===== config.mk =====
export PLATFORM = asap7
export DESIGN_NAME = wave_gen_multi
export DESIGN_NICKNAME = d
export VERILOG_FILES = /design/src/rtl/wave_gen_multi.sv
export SDC_FILE = /design/constraint.sdc
export NUM_CORES = 1
export LEC_CHECK = 0
export ABC_AREA = 1
export BUFFER_PORTS_ARGS = -buffer_cell BUFx4_ASAP7_75t_R
export CORE_MARGIN = 1
export CORE_UTILIZATION = 40
export CORNER = WC
export CTS_CLUSTER_DIAMETER = 5
export DETAILED_ROUTE_END_ITERATION = 6
export PLACE_DENSITY_LB_ADDON = 0.3
export SYNTH_ARGS = -nofsm -noshare
export SYNTH_HDL_FRONTEND = slang
export SYNTH_SLANG_ARGS = --single-unit
export TNS_END_PERCENT = 50

===== constraint.sdc =====
# times in ps, capacitances in fF
create_clock -name clk -period 1336 [get_ports clk]
set_clock_uncertainty 5 [all_clocks]
set_input_delay 133.6 -clock clk [delete_from_list [all_inputs] [get_ports clk]]
set_output_delay 133.6 -clock clk [all_outputs]
set_load 2 [all_outputs]

===== src/rtl/wave_gen_multi.sv =====
// wave_gen_multi: saw/reverse-saw/triangle/square generator with prescaler; WAVEGEN_PHASE_OFS_EN adds a phase_ofs input
module wave_gen_multi #(
  parameter int WIDTH = 8,
  parameter int DIV_W = 16
) (
  input  logic             clk,
  input  logic             reset,
  input  logic             en,
  input  logic             load,
  input  logic [1:0]       mode,
  input  logic [WIDTH-1:0] step,
  input  logic [WIDTH-1:0] duty,
  input  logic [DIV_W-1:0] div,
`ifdef WAVEGEN_PHASE_OFS_EN
  input  logic [WIDTH-1:0] phase_ofs,
`endif
  output logic [WIDTH-1:0] wave_out,
  output logic             period_tick,
  output logic             dir_down
);
  localparam logic [WIDTH-1:0] MAX = {WIDTH{1'b1}};
  logic [1:0] mode_r;
  logic [WIDTH-1:0] step_r, duty_r, phase, tri_v, phase_nx, tri_nx, ph_o, sample;
  logic [DIV_W-1:0] div_r, presc;
  logic tick, carry, dir_nx, tri_zero, mode_chg, pend, wrap_d;
`ifdef WAVEGEN_PHASE_OFS_EN
  logic [WIDTH-1:0] ofs_r;
  always_ff @(posedge clk or posedge reset)
    if (reset) ofs_r <= '0;
    else if (load) ofs_r <= phase_ofs;
`endif
  always_comb begin
    tick = en && presc == div_r;
    mode_chg = load && mode != mode_r;
    {carry, phase_nx} = {1'b0, phase} + {1'b0, step_r};
    tri_nx = dir_down ? (tri_v < step_r ? '0 : tri_v - step_r)
                      : (tri_v > MAX - step_r ? MAX : tri_v + step_r);
    dir_nx = dir_down ? !(tri_v < step_r) : (tri_v > MAX - step_r);
    tri_zero = dir_down && tri_v != '0 && tri_v <= step_r;
`ifdef WAVEGEN_PHASE_OFS_EN
    ph_o = phase + ofs_r;
`else
    ph_o = phase;
`endif
    sample = mode_r == 2'd0 ? ph_o :
             mode_r == 2'd1 ? ~ph_o :
             mode_r == 2'd2 ? tri_v :
             (ph_o < duty_r ? MAX : '0);
  end
  // pend/wrap_d carry a tick's result to the following cycle's output update
  always_ff @(posedge clk or posedge reset) begin
    if (reset) begin
      mode_r      <= '0;
      step_r      <= WIDTH'(1);
      duty_r      <= MAX ^ (MAX >> 1);
      div_r       <= '0;
      phase       <= '0;
      tri_v       <= '0;
      dir_down    <= 1'b0;
      presc       <= '0;
      pend        <= 1'b0;
      wrap_d      <= 1'b0;
      wave_out    <= '0;
      period_tick <= 1'b0;
    end else begin
      if (load) begin
        mode_r <= mode;
        step_r <= step;
        duty_r <= duty;
        div_r  <= div;
      end
      if (mode_chg) begin
        phase    <= '0;
        tri_v    <= '0;
        dir_down <= 1'b0;
        presc    <= '0;
        pend     <= 1'b0;
        wrap_d   <= 1'b0;
      end else if (en) begin
        presc  <= tick ? '0 : presc + 1'b1;
        pend   <= tick;
        wrap_d <= mode_r == 2'd2 ? tri_zero : carry;
        if (tick) phase <= phase_nx;
        if (tick && mode_r == 2'd2) begin
          tri_v    <= tri_nx;
          dir_down <= dir_nx;
        end
      end
      if (en && pend) wave_out <= sample;
      period_tick <= en && pend && wrap_d;
    end
  end
endmodule


* Word-level counts from Yosys, hierarchy flattened
Index checks and enable logic that the tools add are counted.
W data, S select, Z words.
** Cells by class
- Magnitude comparators :: 4
- Bitwise logic cells :: 1
- Eq/ne operators :: 4
- Reduce and logical (&&, ||, !) cells :: 15
- Multiplexer cells :: 25
- Add/sub/neg operators :: 5
** Operators with widths (count)
- $mux W8 :: 13
- $mux W16 :: 3
- $add A16 B1 Y16 const B :: 1
- $eq A16 B16 Y1 :: 1
- $lt A8 B8 Y1 :: 2
- $add A8 B8 Y9 :: 1
- $mux W1 :: 9
- $add A8 B8 Y8 :: 1
- $gt A8 B8 Y1 :: 1
- $le A8 B8 Y1 :: 1
- $not A8 Y8 :: 1
- $reduce_bool A8 Y1 :: 1
- $sub A8 B8 Y8 :: 1
- $sub A8 B8 Y8 const A :: 1
- $logic_and A1 B1 Y1 :: 7
- $reduce_bool A2 Y1 :: 3
- $reduce_and A2 Y1 :: 2
- $eq A2 B1 Y1 const B :: 1
- $eq A2 B2 Y1 const B :: 1
- $logic_not A2 Y1 :: 1
- $ne A2 B2 Y1 :: 1
- $logic_not A1 Y1 :: 1
** Word-level totals
- Logic and storage cells :: 66
- Output and inout bits :: 10
- Input port bits :: 38
- Register bits after elaboration :: 78

* Longest topological paths before layout
Gate-level depths: netlist of the first run.
- Depth in word-level cells :: 7
- Gate-level depth with buffers :: 11
- Mapped depth without buffers :: 11

* Worst setup path after synthesis of the first run
OpenSTA, ideal clock, no wires.
- Kind :: register -> register
- Start point :: register step_r[1]
- End point :: register wrap_d
- Library setup time :: 36.3 ps
- Data required time :: 1294.7 ps
- Path slack :: 809.8 ps
- Arrival time :: 484.9 ps
- Cell stages (with the launch flop) :: 10
- Cell sequence :: DFFASRHQNx1 -> BUFx2 -> INVx1 -> FAx1 -> NAND2x2 -> NAND2x1 -> AOI21x1 -> AO21x1 -> AOI21x1 -> AOI21x1
** On the way
- Longest elaborated chain between the ends :: 5
- Elaborated cells on any way between the ends :: 6
- Those cells by class :: 1 x add/sub; 1 x order compare; 3 x mux; 1 x reduce/logical
** RTL lines
- start: declaration :: line 23 : logic [WIDTH-1:0] step_r, duty_r, phase, tri_v, phase_nx, tri_nx, ph_o, sample;
- start signal: assignment :: line 68 : step_r <= step;
- $le A8 B8 Y1 :: line 39 : tri_zero = dir_down && tri_v != '0 && tri_v <= step_r;
- $logic_and A1 B1 Y1 :: line 39
- $mux W1 (*) :: line 82 : wrap_d <= mode_r == 2'd2 ? tri_zero : carry;
- $mux W1 (*) :: line 79 : end else if (en) begin
- $mux W1 (*) :: line 72 : if (mode_chg) begin
- end signal: assignment :: line 82
- end: declaration :: line 25 : logic tick, carry, dir_nx, tri_zero, mode_chg, pend, wrap_d;
Mark *: on every way between the ends. The rest lies on a longest branch, timed or not. The select of a mux whose other input is x is not followed.
A chain may end at the register's enable or synchronous reset.

* Worst setup path after layout of the first run
- Start point :: register dir_down
- End point :: output port dir_down
** RTL lines
- start: declaration :: line 19 : output logic dir_down
- start signal: assignment :: line 86 : dir_down <= dir_nx;
No word-level cell between the ends.

==> results.cfg, run 1 <==
[worst_setup_path]
endpoint_kind = primary output
arrival_ps = 445
crit_chain = INVx1 -> BUFx4
crit_fanout = 10
crit_slowest_cell = DFFASRHQNx1
max_stage_delay_ps = 144
start_kind = register
crit_required_ps = 1197
crit_type = reg2out

[detailed_routing]
wl_m4_um = 134
avgRoutedWirePerCell_um = 1.94
wl_um = 1660
drc_errors = 0
viasPerCell = 6.53
drt_first_pass_iters = 3
wl_m2_um = 680
antenna_left = 0
vias = 5583
drtIter0Drc = 109
wl_m3_um = 804

[pwr]
leakage_uw = 0.899
power_uw = 139
ir_worst_vdd_mv = 0.487
power-per-cell-area_nw_per_um2 = 1460

[die]
core-area_sq_um = 207
initial_utilization_pct = 40.7
die_x_um = 16.5
rows = 53
die_area_sq_um = 273
io_pins = 48
die_h_um = 16.5

[global_routing]
grt_pass1_vias = 5363
grt_max_degree = 70
grt_overflow = 0
groute.usage.overall_pct = 7.77
grt_pass1_wl_um = 2660

[final_layout]
num_antenna_cells = 0
nNetsFinal = 786
area_growth_syn_to_layout_pct = 13.6
multi_input_area_sq_um = 48.4
seq_area_sq_um = 29.6
fillCellCount = 1018
drive_gt1_share_pct = 22.8

[logic_synthesis]
synth.distinct_cells = 43
async_reset_ff_share_pct = 100
ys_seq_area_share_pct = 35.1
yosys-top-cells-area = DFFASRHQNx1 35%, NOR2x1 8.6%, NAND2x1 6.6%
synth.top_cell.area_share_pct = 35.1
synthAdderAreaFrac_pct = 1.90
synth_compound_area_share_pct = 22.4
yosys-top-cells-count = 83 x NOR2x1, 79 x INVx1, 78 x DFFASRHQNx1
synth-seq-cells = 78
syn_area_sq_um = 84.2
synth-main-ff-cell = DFFASRHQNx1
synth_most_common_cell = NOR2x1
avgSynthCellArea_sq_um = 0.133
synth_comb_area_leader = simple AND/OR/NAND/NOR gates
synth-xor-area-share_pct = 8.03
synth_warnings = 1
synth-simple-area-share_pct = 25.2
postSynthCellCount = 631
synth_area_leader_cell = DFFASRHQNx1

[timing]
maxSlewViolCount = 0
min_period_ps = 584
fin_ws_ps = 752
finalSetupTns_ps = 0
fmax_mhz = 1710
setup_viol = 0
slew-limit-headroom_pct = 28.9
rsz0062_at_grt = no
finalHoldViolCount = 0
fin_crit_sh_pct = 43.7
tightest_slew_ps = 227

[placement]
gp_congestion = 0.569
place_ws_ps = 753
dp_hpwl_um = 1320
numPortBuffers = 47

[clocking]
clock_path_buffers = 2
cts_setup_buffers = 0
h-tree-depth = 3
cts-resized-gates = 0
clkTransAtPathRegs_ps = 48
clkSinkCount = 78
cts_root_buf = BUFx4
cts_tree = built
cts_buffers = 9
clkLatencyLatePin_ps = 99
cts_hold_buffers = 0

[worst_hold_path]
min_path_type = in2reg

[run_status]
status = completed

[flow_run]
max-cap-violations = 0
## cell usage in the layout (no fill, tap or decap), drive strengths merged
cell	instances
INV	95
NOR2	84
DFFASRHQN	78
TIEHI	78
NAND2	73
BUF	57
AO21	53
OAI21	40
AOI21	32
XOR2	25
AND3	19
XNOR2	17
OA21	16
AOI22	13
AND2	11
NOR3	10
NAND3	8
MAJ	6
AO22	5
OAI22	4
FA	4
AND4	3
OA211	3
OR2	3
OR4	3
OR3	2
OA22	2
CKINVDC	2
AOI211	1
AOI221	1
OR5	1
## state kept, by name, summed over array words and instances (netlist names), 2 cells and up
name      count
ph_o          8
wave_out      8
step_r        8
presc        16
mode_r        2
duty_r        8
div_r        16
tri_v         8
## layout make-up
type / count / area share (%)
Timing Repair Buffer: 48 / 5.10
Tie cell: 78 / 3.57
Clock inverter: 7 / 1.28
Multi-Input combinational cell: 439 / 50.6
Tap cell: 106 / 3.23
Inverter: 90 / 4.36
Sequential cell: 78 / 30.9
Clock buffer: 9 / 0.960
## through the flow
step | cells | util, % | area, sq um | hold slack (ps)
after floorplan | 708 | - | 87.6 | 77.9
after detailed placement | 839 | 45.2 | 93.5 | 82.4
after global routing | 855 | 46.2 | 95.7 | 54.1
after global placement | 839 | 45.2 | 93.5 | 81.2
after CTS | 855 | 46.2 | 95.7 | 58.6
final | 855 | 46.2 | 95.7 | 61.2
## cells by family after synthesis
logic type,after synthesis
adders and majority gates,10
DFF,78
and+or+nand+nor,217
AOI/OAI and AO/OA,170
xor gates and xnor gates,42
other,1
buffers and inverters,113
## report_power, final
group,internal [uW],switching (uW)
Combinational,23.5,29.4
Sequential,43.3,6.33
Clock,12.7,23.3
## worst paths after layout
kind | from | to | slack (ps) | depth (start not counted)
hold reg to reg | pend | pend | 81 | 1
setup / recovery | dir_down | dir_down | 752 | 2
hold / removal | div[13] | div_r[13] | 61 | 2
min in group asynchronous | reset | presc[8] | 85 | 2
setup reg to reg | step_r[1] | dir_down | 760 | 8
max in group asynchronous | reset | step_r[0] | 1014 | 3
## critical path, delay by kind of cell (launching register included)
family	cells	cell delay (ps)
flops	1	144
buf+inv	2	203
## per-layer routing
metal | track usage (%) | share of wire, % | vias to the layer above
M1 | - | - | 2178
M2 | 18.5 | 41 | 3100
M3 | 15.3 | 48 | 274
M4 | 2.07 | 8.1 | 31
M5 | 2.16 | 2.4 | 0
M6 | 0 | 0 | 0
M7 | 0 | 0 | -
Note: power is estimated with default switching activity, not from simulation.
==> inputs of run 2 (changes only) <==
clock period = 598 ps   (was 1336 ps; I/O delays follow)
==> results.cfg, run 2 (synthesis results as in run 1) <==
[worst_hold_path]
min_path_type = in2async

[placement]
dp_hpwl_um = 1370
gp_congestion = 0.582
numPortBuffers = 47

[final_layout]
num_antenna_cells = 0
drive_gt1_share_pct = 27.3
nNetsFinal = 832
final_common_cell = NOR2x1
area_growth_syn_to_layout_pct = 17.6
seq_area_sq_um = 29.6
fillCellCount = 1073
multi_input_area_sq_um = 48.4
fin_util_pct = 47.8
largestRegisters = div_r: 16 flops, presc: 16 flops
final_cell_mix = 83 x NOR2x1, 78 x INVx1, 78 x DFFASRHQNx1, 78 x TIEHIx1, 64 x NAND2x1

[detailed_routing]
vias = 5960
wl_um = 1720
avgRoutedWirePerCell_um = 1.91
drtIter0Drc = 132
drc_errors = 0
viasPerCell = 6.61
drt_first_pass_iters = 3
antenna_left = 0

[timing]
maxSlewViolCount = 0
finalSetupTns_ps = 0
min_period_ps = 531
rsz0062_at_grt = no
fmax_mhz = 1880
setup_viol = 0
finalHoldViolCount = 0
timing.hold.ws_ps = 5.34
tightest_slew_ps = 180
fin_crit_sh_pct = 88.8
slew-limit-headroom_pct = 43.8

[global_routing]
grt_pass1_vias = 5683
groute.usage.overall_pct = 8.07
grt_overflow = 0
grt_max_degree = 37
grt_pass1_wl_um = 2790

[worst_setup_path]
arrival_ps = 592
rrSetupSlack_ps = 67
rr_endpoint = dir_down
reg2reg_depth = 9
endpoint_kind = register
crit_fanout = 7
crit_required_ps = 658
start_kind = register
crit_type = reg2reg
reg2reg_from = tri_v[0]

[clocking]
cts_setup_buffers = 0
clkSinkCount = 78
cts_root_buf = BUFx4
clkTransAtPathRegs_ps = 39
clock_path_buffers = 2
h-tree-depth = 3
clkLatencyLatePin_ps = 97
cts_buffers = 9
cts_tree = built

[die]
die_x_um = 16.5
die_h_um = 16.5
io_pins = 48
die_area_sq_um = 273
core-area_sq_um = 207
initial_utilization_pct = 40.7
rows = 53

[pwr]
leakage_uw = 0.951
ir_worst_vdd_mv = 1.32
power-per-cell-area_nw_per_um2 = 3240

[run_status]
status = completed

[flow_run]
max-cap-violations = 0
[run 2: worst max-delay path by stage]
stage              from         to  slack (ps)
6_report       tri_v[0]   dir_down          67
5_1_grt        tri_v[0]   dir_down          53
4_1_cts        tri_v[0]   dir_down          70
3_5_place_dp   tri_v[0]   dir_down          76
3_3_place_gp   tri_v[0]   dir_down          85
2_1_floorplan     reset  duty_r[7]          54
[run 2: repair_timing]
item                      4_1_cts  5_1_grt
hold endpoints to repair       34        0
gates resized for setup         0        0
hold buffers                   34        0
[run 2: report_power, final]
group | internal [uW] | total (uW) | switching, uW | leakage, uW
logic | 55.7 | 126 | 69.1 | 0.750
registers | 96.8 | 109 | 11.9 | 0.168
clock network | 40.1 | 86.8 | 46.7 | 0.0338
total | 193 | 321 | 128 | 0.951
[run 2: routing by layer]
metal	vias up	GRT usage [%]	wire, um	part of all wire [%]
M1	2270	-	-	-
M2	3398	19.7	714	41
M3	252	15.9	843	49
M4	40	1.86	128	7.4
M5	0	2.01	36	2.1
M6	0	0	0	0
M7	-	0	0	0
[run 2: metrics by stage]
| stage | instances | cell area (sq um) | setup WS, ps | power, uW |
|---|---|---|---|---|
| 4_1_cts | 901 | 99.1 | 70.3 | 322 |
| 5_1_grt | 901 | 99.1 | 52.5 | 333 |
| 3_5_place_dp | 851 | 94.4 | 75.8 | 233 |
| 2_1_floorplan | 708 | 87.6 | 53.9 | 214 |
| 3_3_place_gp | 851 | 94.4 | 84.9 | 232 |
| 6_report | 901 | 99.1 | 66.8 | 321 |
[run 2: worst max-delay path: stages, from the launching register on]
cell,delay (ps)
DFFASRHQNx1,122
NAND2x1,46
INVx1,27
FAx1,83
NAND2x2,38
NAND2x1,27
AOI21x1,58
NAND2x2,45
NAND2x2,24
OAI21x1,23
[run 2: area by class of cell]
| type | count | share of cell area, % |
|---|---|---|
| timing repair buffer | 94 | 8.35 |
| tie | 78 | 3.44 |
| multi-input combinational | 439 | 48.9 |
| clock inverter | 4 | 0.633 |
| sequential | 78 | 29.8 |
| inverter | 90 | 4.21 |
| tap | 106 | 3.12 |
| clock buffer | 12 | 1.52 |
==> inputs of run 3 (changes only) <==
RECOVER_POWER = 100   (was unset)
==> results.cfg, run 3 (synthesis results as in run 1) <==
[final_layout]
largestRegisters = div_r: 16 flops, presc: 16 flops
final_cell_mix = 84 x NOR2x1, 79 x INVx1, 78 x DFFASRHQNx1, 78 x TIEHIx1, 67 x NAND2x1
area_growth_syn_to_layout_pct = 17.2
fillCellCount = 1072
num_antenna_cells = 0
fin_util_pct = 47.7
final_area_sq_um = 98.7
final_common_cell = NOR2x1
drive_gt1_share_pct = 26.5
nNetsFinal = 832

[clocking]
clock_path_buffers = 2
h-tree-depth = 3
cts_root_buf = BUFx4
cts_setup_buffers = 0
cts_tree = built
clkLatencyLatePin_ps = 97
clkTransAtPathRegs_ps = 39
clkSinkCount = 78
cts_buffers = 9

[global_routing]
grt_pass1_wl_um = 2790
grt_max_degree = 37
groute.usage.overall_pct = 8.07
grt_overflow = 0
grt_pass1_vias = 5683

[detailed_routing]
wl_m2_um = 710
vias = 5939
antenna_left = 0
dr.max_layer_used = M5
wl_um = 1730
avgRoutedWirePerCell_um = 1.92
wl_m3_um = 843
viasPerCell = 6.59
drc_errors = 0
drt_first_pass_iters = 4
wl_m4_um = 135
drtIter0Drc = 118

[die]
io_pins = 48
die_x_um = 16.5
core-area_sq_um = 207
rows = 53
die_h_um = 16.5
initial_utilization_pct = 40.7
die_area_sq_um = 273

[timing]
fin_crit_sh_pct = 91.0
tightest_slew_ps = 505
maxSlewViolCount = 37
setup_viol = 0
timing.hold.ws_ps = 17.0
fmax_mhz = 1840
finalSetupTns_ps = 0
slew-limit-headroom_pct = -57.8
min_period_ps = 544
rsz0062_at_grt = no
finalHoldViolCount = 0

[worst_hold_path]
min_path_type = in2reg
hold_path.startpoint = en

[worst_setup_path]
worst-path-buf-inv = 1
max_stage_delay_ps = 134
crit_slowest_cell = DFFASRHQNx1
crit_path_start = presc[0]
crit_type = reg2reg
start_kind = register
crit_chain = XOR2x2 -> NOR2x1 -> NAND2x1 -> NOR2x1 -> NAND3x2 -> NAND2x1 -> INVx4 -> OA21x2 -> AND2x2
arrival_ps = 605
critPathTopFamily = simple AND/OR/NAND/NOR gates
crit_fanout = 18
crit_required_ps = 658
endpoint_kind = register
reg2reg_from = presc[0]

[placement]
place_area_sq_um = 94.4
numPortBuffers = 47
dp_hpwl_um = 1370
gp_congestion = 0.582

[pwr]
ir_worst_vdd_mv = 1.32
power-per-cell-area_nw_per_um2 = 3240
leakage_uw = 0.944
power_uw = 320

[run_status]
status = finished with violations
violations = max-slew violations

[flow_run]
max-cap-violations = 0
## run 3: cell types whose count changed in the layout (fill, tap and decap cells not counted), moves of 3 or more
cell / before / now
BUFx2: 44 / 48
BUFx3: 3 / 0
NAND2x1: 64 / 67
NAND2x2: 9 / 6
## run 3: repair_timing
| item | in CTS | in global routing |
|---|---|---|
| gates resized for setup | 0 | 0 |
| endpoints found under the hold margin | 34 | 0 |
| hold buffers | 34 | 0 |
## run 3: per-stage QoR
stage,setup WS [ps],instances
finish,53.5,901
global route,34.7,901
CTS,70.3,901
detailed placement,75.8,851
global placement,84.9,851
floorplan,53.9,708
## run 3: worst paths after layout
path / depth (start not counted) / slack, ps / to
min reg2reg: 1 / 80 / pend
max reg2reg: 9 / 54 / presc[5]
min: 4 / 17 / wrap_d
max in group asynchronous: 3 / 228 / presc[9]
min in group asynchronous: 2 / 106 / wave_out[6]
max: 9 / 54 / presc[5]
## run 3: layout make-up
class                   count  area [sq um]  area share [%]
clock buffers              12          1.50            1.52
multi-input cells         439          48.2            48.8
well taps                 106          3.09            3.13
inverters                  90          4.14            4.19
clock inverters             4         0.627           0.635
tie cells                  78          3.41            3.46
repair buffers             94          8.19            8.30
flip-flops and latches     78          29.6            30.0
## run 3: worst register-to-register path, stage delays in order, from the launching register on
cell	delay, ps
DFFASRHQNx1	134
XOR2x2	69
NOR2x1	17
NAND2x1	24
NOR2x1	25
NAND3x2	42
NAND2x1	61
INVx4	63
OA21x2	48
AND2x2	28
## run 3: routing by layer
metal  GRT usage [%]  vias to the layer above
M3              15.9                      252
M7                 0                        -
M2              19.7                     3381
M4              1.86                       36
M1                 -                     2270
M5              2.01                        0
M6                 0                        0
## run 3: power by group
group | switching, uW | leakage (uW) | total, uW | internal (uW)
Sequential | 11.9 | 0.168 | 109 | 96.8
Clock | 46.5 | 0.0338 | 86.6 | 40.1
Combinational | 68.5 | 0.743 | 125 | 55.4
